[src/rtl/i2c_arb_pkg.sv]
// Shared definitions for the I2C transaction arbiter.
//   arb_state_t            : arbiter FSM states
//   DEFAULT_TIMEOUT_CYCLES : default watchdog limit in clk cycles
//   RW_WRITE / RW_READ     : encoding of the per-requester direction bit
package i2c_arb_pkg;

    typedef enum logic [2:0] {
        IDLE      = 3'd0,
        ISSUE     = 3'd1,
        WAIT_BUSY = 3'd2,
        WAIT_DONE = 3'd3,
        COMPLETE  = 3'd4
    } arb_state_t;

    localparam int DEFAULT_TIMEOUT_CYCLES = 16000;

    localparam logic RW_WRITE = 1'b0;
    localparam logic RW_READ  = 1'b1;

endpackage

[src/rtl/i2c_arbiter_rr_select.sv]
// rr_select: combinational round-robin priority picker.
//   req  [NUM_REQ-1:0] : request vector
//   ptr  [PTR_W-1:0]   : index of the last granted requester
//   gnt  [NUM_REQ-1:0] : one-hot grant (all zero when no request)
// The search starts at ptr+1 and wraps to 0: requests above the pointer are
// served first; if none exist, the lowest-index request wins.
module rr_select #(
    parameter int NUM_REQ = 4,
    parameter int PTR_W   = $clog2(NUM_REQ)
) (
    input  logic [NUM_REQ-1:0] req,
    input  logic [PTR_W-1:0]   ptr,
    output logic [NUM_REQ-1:0] gnt
);

    logic [NUM_REQ-1:0] upper_mask;
    logic [NUM_REQ-1:0] upper_req;
    logic [NUM_REQ-1:0] upper_gnt;
    logic [NUM_REQ-1:0] base_gnt;

    for (genvar gi = 0; gi < NUM_REQ; gi++) begin : g_mask
        assign upper_mask[gi] = (PTR_W'(gi) > ptr);
    end

    assign upper_req = req & upper_mask;

    // x & -x isolates the lowest set bit.
    assign upper_gnt = upper_req & (-upper_req);
    assign base_gnt  = req & (-req);

    assign gnt = (|upper_req) ? upper_gnt : base_gnt;

endmodule

[src/rtl/i2c_arbiter.sv]
// i2c_arbiter: shares one byte-level I2C controller among NUM_REQ requesters.
//   clk, rst (async, active-low)
//   req/req_rw/req_addr/req_wdata : per-requester transaction request
//   gnt  : one-hot grant, held from arbitration through the done cycle
//   done : one-cycle completion pulse, err : one-cycle timeout pulse
//   rdata: last read byte, updated only by completed reads
//   ctl_* : controller handshake (enable pulse, latched addr/data/rw,
//           ready/data_out back, ctl_rst watchdog reset pulse)
// Optional feature: define I2C_ARB_TIMEOUT_EN to enable the watchdog that
// aborts a stuck transaction after TIMEOUT_CYCLES cycles. Without it err and
// ctl_rst are constant 0 and the FSM waits indefinitely.
module i2c_arbiter
    import i2c_arb_pkg::*;
#(
    parameter int NUM_REQ        = 4,
    parameter int TIMEOUT_CYCLES = DEFAULT_TIMEOUT_CYCLES
) (
    input  logic                 clk,
    input  logic                 rst,
    input  logic [NUM_REQ-1:0]   req,
    input  logic [NUM_REQ-1:0]   req_rw,
    input  logic [NUM_REQ*7-1:0] req_addr,
    input  logic [NUM_REQ*8-1:0] req_wdata,
    output logic [NUM_REQ-1:0]   gnt,
    output logic [NUM_REQ-1:0]   done,
    output logic [NUM_REQ-1:0]   err,
    output logic [7:0]           rdata,
    output logic                 ctl_enable,
    output logic [6:0]           ctl_addr,
    output logic [7:0]           ctl_data_in,
    output logic                 ctl_rw,
    input  logic                 ctl_ready,
    input  logic [7:0]           ctl_data_out,
    output logic                 ctl_rst
);

    localparam int PTR_W = $clog2(NUM_REQ);

    if (NUM_REQ < 2 || NUM_REQ > 8 || TIMEOUT_CYCLES < 2) begin : g_param_check
        $error("i2c_arbiter: NUM_REQ must be 2..8 and TIMEOUT_CYCLES >= 2");
    end

    arb_state_t       state_reg;
    logic [PTR_W-1:0] ptr_reg;

    // Per-requester fields unpacked for readable selection.
    logic [6:0] addr_arr  [NUM_REQ];
    logic [7:0] wdata_arr [NUM_REQ];

    for (genvar gi = 0; gi < NUM_REQ; gi++) begin : g_unpack
        assign addr_arr[gi]  = req_addr[gi*7 +: 7];
        assign wdata_arr[gi] = req_wdata[gi*8 +: 8];
    end

    logic [NUM_REQ-1:0] sel_gnt;
    logic [PTR_W-1:0]   sel_idx;
    logic [6:0]         sel_addr;
    logic [7:0]         sel_wdata;
    logic               sel_rw;

    rr_select #(
        .NUM_REQ (NUM_REQ),
        .PTR_W   (PTR_W)
    ) u_rr_select (
        .req (req),
        .ptr (ptr_reg),
        .gnt (sel_gnt)
    );

    // AND-OR mux driven by the one-hot pick.
    always_comb begin
        sel_idx   = '0;
        sel_addr  = '0;
        sel_wdata = '0;
        sel_rw    = RW_WRITE;
        for (int i = 0; i < NUM_REQ; i++) begin
            if (sel_gnt[i]) begin
                sel_idx   = PTR_W'(i);
                sel_addr  = addr_arr[i];
                sel_wdata = wdata_arr[i];
                sel_rw    = req_rw[i];
            end
        end
    end

`ifdef I2C_ARB_TIMEOUT_EN
    localparam int TMR_W = (TIMEOUT_CYCLES > 2) ? $clog2(TIMEOUT_CYCLES) : 1;
    localparam logic [TMR_W-1:0] TMR_LIMIT = TMR_W'(TIMEOUT_CYCLES - 1);

    // timer_reg = cycles elapsed since the ctl_enable cycle; it saturates at
    // TMR_LIMIT so ctl_rst lands exactly TIMEOUT_CYCLES after ctl_enable.
    logic [TMR_W-1:0] timer_reg;
    // Set in the ctl_rst cycle; the following edge completes with err.
    logic             timeout_reg;
`else
    assign err     = '0;
    assign ctl_rst = 1'b0;
`endif

    always_ff @(posedge clk or negedge rst) begin
        if (!rst) begin
            state_reg   <= IDLE;
            ptr_reg     <= PTR_W'(NUM_REQ - 1);
            gnt         <= '0;
            done        <= '0;
            rdata       <= '0;
            ctl_enable  <= 1'b0;
            ctl_addr    <= '0;
            ctl_data_in <= '0;
            ctl_rw      <= RW_WRITE;
`ifdef I2C_ARB_TIMEOUT_EN
            err         <= '0;
            ctl_rst     <= 1'b0;
            timer_reg   <= '0;
            timeout_reg <= 1'b0;
`endif
        end else begin
            // Pulse outputs default low.
            done       <= '0;
            ctl_enable <= 1'b0;
`ifdef I2C_ARB_TIMEOUT_EN
            err        <= '0;
            ctl_rst    <= 1'b0;
            if ((state_reg == WAIT_BUSY || state_reg == WAIT_DONE) &&
                timer_reg != TMR_LIMIT) begin
                timer_reg <= timer_reg + TMR_W'(1);
            end
`endif
            case (state_reg)
                IDLE: begin
                    if (|req && ctl_ready) begin
                        gnt         <= sel_gnt;
                        ptr_reg     <= sel_idx;
                        ctl_addr    <= sel_addr;
                        ctl_data_in <= sel_wdata;
                        ctl_rw      <= sel_rw;
                        // Registered so it is high during the ISSUE cycle.
                        ctl_enable  <= 1'b1;
                        state_reg   <= ISSUE;
                    end
                end

                ISSUE: begin
                    state_reg <= WAIT_BUSY;
`ifdef I2C_ARB_TIMEOUT_EN
                    timer_reg   <= TMR_W'(1);
                    timeout_reg <= 1'b0;
`endif
                end

                WAIT_BUSY: begin
`ifdef I2C_ARB_TIMEOUT_EN
                    if (timeout_reg) begin
                        done      <= gnt;
                        err       <= gnt;
                        state_reg <= COMPLETE;
                    end else
`endif
                    if (!ctl_ready) begin
                        state_reg <= WAIT_DONE;
                    end
`ifdef I2C_ARB_TIMEOUT_EN
                    else if (timer_reg == TMR_LIMIT) begin
                        ctl_rst     <= 1'b1;
                        timeout_reg <= 1'b1;
                    end
`endif
                end

                WAIT_DONE: begin
`ifdef I2C_ARB_TIMEOUT_EN
                    if (timeout_reg) begin
                        done      <= gnt;
                        err       <= gnt;
                        state_reg <= COMPLETE;
                    end else
`endif
                    if (ctl_ready) begin
                        if (ctl_rw == RW_READ) begin
                            rdata <= ctl_data_out;
                        end
                        done      <= gnt;
                        state_reg <= COMPLETE;
                    end
`ifdef I2C_ARB_TIMEOUT_EN
                    else if (timer_reg == TMR_LIMIT) begin
                        ctl_rst     <= 1'b1;
                        timeout_reg <= 1'b1;
                    end
`endif
                end

                COMPLETE: begin
                    // done is high this cycle; grant drops with it.
                    gnt       <= '0;
                    state_reg <= IDLE;
                end

                default: begin
                    gnt       <= '0;
                    state_reg <= IDLE;
                end
            endcase
        end
    end

endmodule

[config.mk]
export PLATFORM = ihp-sg13g2
export DESIGN_NAME = i2c_arbiter
export DESIGN_NICKNAME = d
export VERILOG_FILES = /design/src/rtl/i2c_arb_pkg.sv /design/src/rtl/i2c_arbiter_rr_select.sv /design/src/rtl/i2c_arbiter.sv
export SDC_FILE = /design/constraint.sdc
export NUM_CORES = 1
export LEC_CHECK = 0
export BUFFER_PORTS_ARGS = -buffer_cell sg13g2_buf_2
export CAP_MARGIN = 15
export CORE_MARGIN = 25
export CORE_UTILIZATION = 42
export CTS_CLUSTER_DIAMETER = 120
export DETAILED_ROUTE_END_ITERATION = 6
export PLACE_DENSITY_LB_ADDON = 0.08
export SLEW_MARGIN = 20
export SYNTH_ARGS = -nofsm -noshare
export SYNTH_HDL_FRONTEND = slang
export SYNTH_SLANG_ARGS = --single-unit
[constraint.sdc]
create_clock -name clk -period 3.43 [get_ports clk]
set_clock_uncertainty 0.15 [all_clocks]
set_input_delay 0.5145 -clock clk [delete_from_list [all_inputs] [get_ports clk]]
set_output_delay 0.5145 -clock clk [all_outputs]
set_load 0.03 [all_outputs]
==> results of run 1 <==
## Yosys cell counts, types with 2 or more instances
cell type	n	share of area, %
sg13g2_dfrbpq_1	38	51
sg13g2_nor2b_1	7	1.7
sg13g2_and2_1	5	1.2
sg13g2_buf_2	2	0.49
sg13g2_nor2_2	2	0.59
sg13g2_a221oi_1	18	7.1
sg13g2_buf_4	3	1.2
sg13g2_mux2_1	8	4.0
sg13g2_nand2_1	19	3.8
sg13g2_a21o_1	3	1.0
sg13g2_nor3_1	3	0.74
sg13g2_nand3_1	2	0.49
sg13g2_buf_8	7	4.5
sg13g2_o21ai_1	3	0.74
sg13g2_a21oi_1	17	4.2
sg13g2_a22oi_1	20	5.9
sg13g2_buf_1	5	0.99
sg13g2_inv_1	22	3.3
sg13g2_nor2_1	19	3.8
## per-stage QoR
step,utilization [%],setup slack [ns]
after floorplan,-,2.00
after global placement,54.1,1.48
after detailed placement,54.1,1.43
after CTS,55.7,1.67
after global routing,55.7,1.54
final,55.7,1.66
## final timing paths
kind,start,end,slack (ns),cells past startpoint
max reg2reg,ptr_reg[0]$_DFFE_PN1P_,ctl_addr[4]$_DFFE_PN0P_,1.78,6
min reg2reg,gnt[3]$_DFFE_PN0P_,done[3]$_DFF_PN0_,0.14,1
min in group asynchronous,rst,ctl_data_in[5]$_DFFE_PN0P_,0.39,1
max,req[1],ctl_addr[4]$_DFFE_PN0P_,1.66,7
min,gnt[3]$_DFFE_PN0P_,done[3]$_DFF_PN0_,0.14,1
max in group asynchronous,rst,rdata[7]$_DFFE_PN0P_,2.00,4
## layer usage
layer / vias to the layer above / GRT usage, %
Metal4: 0 / 0
Metal1: 1018 / -
Metal3: 22 / 10.7
Metal5: - / 0
Metal2: 790 / 16.0
## cell type report
cell class                 instances  area [µm²]  share of cell area, %
timing repair buffer             133        1170                   24.9
clock buffer                       9         131                   2.79
tie                                5        36.3                  0.775
inverter                          22         120                   2.56
clock inverter                     2        10.9                  0.232
sequential                        38        1860                   39.7
multi-input combinational        131        1360                   29.0
## worst max-delay path, stage by stage
cell and delay, ns:
sg13g2_buf_2 0.08, sg13g2_nor2_1 0.05, sg13g2_a221oi_1 0.51, sg13g2_buf_1 0.30, sg13g2_nor2_1 0.08, sg13g2_a221oi_1 0.10
sg13g2_a22oi_1 0.08
## power groups by stage
stage | sequential [mW] | clock (mW) | combinational (mW)
2_1_floorplan | 1.06 | 0 | 0.328
3_3_place_gp | 0.920 | 0 | 0.636
3_5_place_dp | 0.923 | 0 | 0.639
4_1_cts | 0.917 | 0.203 | 0.641
5_1_grt | 0.934 | 0.224 | 0.697
6_report | 0.914 | 0.197 | 0.631
## logic make-up (layout without fill, tap and decap cells)
family / count (synthesis) / in the layout / synth area share, %
AOI/OAI and AO/OA: 62 / 62 / 19.4
other: 1 / 5 / 0.198
muxes: 8 / 8 / 3.96
buffers and inverters: 41 / 166 / 12.1
and+or+nand+nor: 61 / 61 / 13.6
DFF: 38 / 38 / 50.7
## cells in the final DEF (no fill, tap or decap)
cell and count:
sg13g2_nor2b_1 7, sg13g2_nor2_1 19, sg13g2_tielo 5, sg13g2_mux2_1 8, sg13g2_nand3_1 2, sg13g2_nand2_1 19, sg13g2_nand2b_1 1, sg13g2_buf_1 22
sg13g2_a21oi_1 17, sg13g2_o21ai_1 3, sg13g2_and2_1 5, sg13g2_buf_4 9, sg13g2_a21o_1 3, sg13g2_inv_1 24, sg13g2_buf_2 111, sg13g2_nor3_1 3
sg13g2_a22oi_1 20, sg13g2_or4_1 1, sg13g2_dfrbpq_1 38, sg13g2_a21oi_2 1, sg13g2_nor3_2 1, sg13g2_or2_1 1, sg13g2_nor2_2 2, sg13g2_a221oi_1 18
==> summary.txt, run 1 <==
Place
  – Dpl hpwl: 8140 µm
  – Placed standard-cell area: 4540 µm²
  – Global placer's final weighted congestion: 0.567
  – Placed cells: 329
  – Count of buffers inserted at the top-level ports: 111

Clocking
  – Total clock sinks: 38
  – Number of buffers on the longest clock path: 2
  – CTS root buf: sg13g2_buf_4
  – Register clock-pin slew on the reported worst setup and hold paths: 0.04 ns
  – CTS Buf Count: 9
  – Htree depth: 3
  – Count of hold buffers inserted by post-cts repair: 0
  – Clock insertion delay at the later pin of the skew report: 0.22 ns
  – Quantity of gates resized following cts: 0
  – Number of setup buffers added after CTS: 0
  – CTS tree: built

Worst setup path
  – Critical path fanouts, max: 8
  – Data required time of the worst path: 3.38 ns
  – Critical path class: in2reg
  – Arrival time at the worst endpoint: 1.72 ns
  – Type of destination of the critical path: flop
  – Critical Path Start Type: input pin

STA
  – Max-slew headroom: 76.4%
  – Peak Freq: 0.566 GHz
  – Setup repair after global routing missed its margin: false
  – Total negative slack for setup checks: 0 ns
  – Tmin final: 1.77 ns
  – Transition time of the tightest slew-check pin: 0.592 ns
  – Final hold violations: 0
  – Max Slew Vio Count: 0
  – Number of max-fanout violations in the final report: 0
  – Worst hold-check slack: 0.144 ns
  – Share of the clock period used by the worst path after layout: 51.6%
  – Final setup viols: 0

Floorplanning
  – Die outline area: 20600 µm²
  – Core area: 8400 µm²
  – Number of well taps: 0
  – Number of placement rows: 24
  – Number of primary I/O pins: 117
  – Starting density of the core: 43.7%
  – Die X-Extent: 143 µm
  – Die Ht: 143 µm

Cells and area
  – Registers with the most flip-flops: ctl_data_in x8, rdata x8, ctl_addr x7
  – Cell area after layout: 4680 µm²
  – Number of antenna diodes: 0
  – Count of nets after finishing: 419
  – Share of final-layout standard cells stronger than drive strength 1: 36.5%
  – Layout Cells excl Fill: 340
  – P&R area growth vs syn: 27.6%
  – Total of fill cells in the finished design: 521

Global route
  – Pin count of the biggest net entering global routing: 9
  – Via count of the first global-routing pass: 2014
  – Global-route congestion overflow total: 0
  – Antenna violations before repair: 0
  – Total routing resource utilization after global routing: 6.53%
  – Global-route wire length before repair: 14200 µm

Synth
  – Fraction of the yosys area taken by sequential cells: 50.7%
  – Unique cell type count in the Yosys netlist: 27
  – Prevailing post-synth register cell: sg13g2_dfrbpq_1
  – Count of warnings emitted by yosys: 1
  – Cell Area, Synth: 3670 µm²
  – Register bit count reported by yosys: 38
  – Synthesized area divided by synthesized cell count: 17.4 µm²
  – Number of instances in the synthesized netlist: 211

Flow run
  – # Max-Cap Violations: 0

Pwr
  – Sequential cell fraction of total power: 52.5%
  – Part of the power in the clock network: 11.3%
  – Power consumption: 1.74 mW
  – Fraction of power spent switching nets: 31.6%
  – Worst vdd ir: 6590 µV
  – Cell-internal power: 1.19 mW
  – Share of total power in combinational logic: 36.2%
  – Power density relative to cell area: 372 nW/µm²
  – Total leakage power: 250 nW
  – P_sw: 0.550 mW

Routing
  – Final routed wirelength across all metal layers: 9710 µm
  – Count of antenna-violating nets left after detailed routing: 0
  – Router iterations before antenna repair: 4
  – First DRT Iteration DRCs: 75
  – Total number of vias: 1830
  – Routed length on Metal2: 5080 µm
  – Detailed-routed wire length on Metal3: 4510 µm
  – Total length of routed Metal4 wires: 119 µm
  – Detailed-route DRC error count: 0
  – Vias per inst: 5.38
  – Routed WL per cell: 28.6 µm
  – Top Metal Used: Metal4

Status
  – Result of the run: finished clean

Min path
  – Hold Path Class: reg2reg
Power figures use the tool's default switching activity.
==> inputs of run 2 (changes only) <==
- clock period: 3.43 -> 1.75 ns (I/O delays scaled with it)
==> run 2 against run 1 <==
Compared with the run above:
- cell count rose by 2.4%
- sequential power is 97% higher
- critical path depth is 1 lower
- non-clock buffer count rose by 8
- total power is 99% higher
- clock power up 95%
- critical endpoint is now ctl_data_in[0]$_DFFE_PN0P_
- global-route usage hardly changed
==> summary.txt, run 2 (synthesis results as in run 1) <==
Worst setup path
  – Worst path top cell family by delay: compound AO/OA/AOI/OAI gates
  – Critical Path Sink: ctl_data_in[0]$_DFFE_PN0P_
  – Critical-path cell list: nand2_1, a221oi_1, buf_2, nor2_1, a221oi_1, a22oi_1
  – Largest stage delay on the critical path: 0.45 ns
  – Critical path buffer and inverter count: 1
  – Data required time of the worst path: 1.70 ns
  – First element of the critical path: ptr_reg[0]$_DFFE_PN1P_
  – Number of cell instances on the worst register-to-register path: 6
  – Arrival time at the worst endpoint: 1.46 ns
  – Critical path class: reg2reg
  – Critical path fanouts, max: 7
  – Critical Path Start Type: flop
  – Type of destination of the critical path: flop
  – Worst reg2reg setup slack: 0.24 ns
  – Reg-to-reg endpoint: ctl_data_in[0]$_DFFE_PN0P_
  – Slowest library cell on the worst path: sg13g2_a221oi_1
  – Most common cell on crit path: sg13g2_a221oi_1
  – Number of logic stages on the critical path including buffering: 6
  – Worst r2r src: ptr_reg[0]$_DFFE_PN1P_

Clocking
  – Htree depth: 3
  – Register clock-pin slew on the reported worst setup and hold paths: 0.04 ns
  – CTS Buf Count: 9
  – Count of hold buffers inserted by post-cts repair: 0
  – CTS tree: built
  – Clock insertion delay at the later pin of the skew report: 0.22 ns
  – Number of setup buffers added after CTS: 0
  – Number of buffers on the longest clock path: 2
  – CTS root buf: sg13g2_buf_4
  – Total clock sinks: 38
  – Quantity of gates resized following cts: 0

Routing
  – Count of antenna-violating nets left after detailed routing: 0
  – Vias per inst: 5.35
  – Router iterations before antenna repair: 4
  – Routed WL per cell: 27.9 µm
  – Total number of vias: 1862
  – Detailed-route DRC error count: 0
  – Final routed wirelength across all metal layers: 9710 µm
  – First DRT Iteration DRCs: 114

Cells and area
  – Area occupied by multi-input gates: 1360 µm²
  – Count of nets after finishing: 427
  – Share of final-layout standard cells stronger than drive strength 1: 37.1%
  – Most used cells in the layout excluding fill and tap cells: sg13g2_buf_2 (115), sg13g2_dfrbpq_1 (38), sg13g2_buf_1 (25)
  – End-of-flow core utilization: 56.7%
  – Leading cell type in the layout, fill and taps excluded: sg13g2_buf_2
  – Number of antenna diodes: 0
  – Area of all sequential standard cells: 1860 µm²
  – P&R area growth vs syn: 29.9%
  – Total of fill cells in the finished design: 485
  – Registers with the most flip-flops: ctl_data_in x8, rdata x8, ctl_addr x7
  – Layout Cells excl Fill: 348

Place
  – Global placer's final weighted congestion: 0.557
  – Dpl hpwl: 8350 µm
  – Post-place setup slack: 0.152 ns
  – Count of buffers inserted at the top-level ports: 111
  – Placed cells: 337

Floorplanning
  – Starting density of the core: 43.7%
  – Die Ht: 143 µm
  – Core area: 8400 µm²
  – Number of placement rows: 24
  – Number of well taps: 0
  – Die X-Extent: 143 µm
  – Number of primary I/O pins: 117
  – Die outline area: 20600 µm²

Global route
  – Via count of the first global-routing pass: 2033
  – Busiest layer in global routing: Metal2
  – Pin count of the biggest net entering global routing: 9
  – Global-route wire length before repair: 14200 µm
  – Antenna violations before repair: 0
  – Global-route congestion overflow total: 0
  – Global-route Metal2 utilization: 16.3%
  – Global routing usage on Metal3: 10.5%
  – Total routing resource utilization after global routing: 6.52%
  – Metal4 track demand over resource: 0%

STA
  – Peak Freq: 0.661 GHz
  – Setup slack of the critical path after layout: 0.237 ns
  – Total negative slack for setup checks: 0 ns
  – Final hold violations: 0
  – Max-slew headroom: 78.8%
  – Tmin final: 1.51 ns
  – Final setup viols: 0
  – Transition time of the tightest slew-check pin: 0.531 ns
  – Number of max-fanout violations in the final report: 0
  – Setup repair after global routing missed its margin: false
  – Share of the clock period used by the worst path after layout: 86.5%
  – Worst hold-check slack: 0.0805 ns
  – Max Slew Vio Count: 0

Status
  – Result of the run: finished clean

Flow run
  – # Max-Cap Violations: 0

Min path
  – Hold Path Class: in2reg
  – Number of instances on the worst hold path: 2

Pwr
  – Worst vdd ir: 4280 µV
  – Total leakage power: 253 nW
  – Power density relative to cell area: 726 nW/µm²
==> run 2: worst min-delay path by stage <==
stage / start / endpoint / slack, ns
global placement: gnt[1]$_DFFE_PN0P_ / done[1]$_DFF_PN0_ / 0.13
global route: ctl_data_out[3] / rdata[3]$_DFFE_PN0P_ / 0.06
CTS: ctl_data_out[7] / rdata[7]$_DFFE_PN0P_ / 0.07
finish: ctl_data_out[7] / rdata[7]$_DFFE_PN0P_ / 0.08
floorplan: state_reg[2]$_DFFE_PN0P_ / state_reg[0]$_DFFE_PN0P_ / 0.14
detailed placement: gnt[1]$_DFFE_PN0P_ / done[1]$_DFF_PN0_ / 0.13
==> run 2: power by group <==
part | switching, mW | internal (mW)
clock | 0.192 | 0.192
combinational | 0.766 | 0.516
sequential | 0.128 | 1.67
total | 1.09 | 2.37
==> run 2: layout make-up <==
class | instances | share of cell area, %
flip-flops and latches | 38 | 39.1
inverters | 22 | 2.51
clock buffers | 9 | 2.74
repair buffers | 141 | 26.2
tie cells | 5 | 0.761
clock inverters | 2 | 0.228
multi-input cells | 131 | 28.5
==> run 2: metal layers <==
layer   share of wire [%]  wire, µm  vias to the layer above
Metal5                  0         0                        -
Metal4               0.37        36                        0
Metal3                 45      4350                       12
Metal2                 55      5320                      815
Metal1                  -         -                     1035
==> run 2: worst register-to-register path: cells and delay by family (launching register included) <==
family / cells / stage delay, ns
buf+inv: 1 / 0.22
compound gates: 3 / 0.62
simple gates: 2 / 0.13
flops: 1 / 0.27
==> run 2: per-stage QoR <==
step	instance area, µm²	total power, mW
floorplan	3700	2.72
global placement	4620	3.09
detailed placement	4620	3.11
CTS	4770	3.50
global route	4770	3.67
finish	4770	3.46
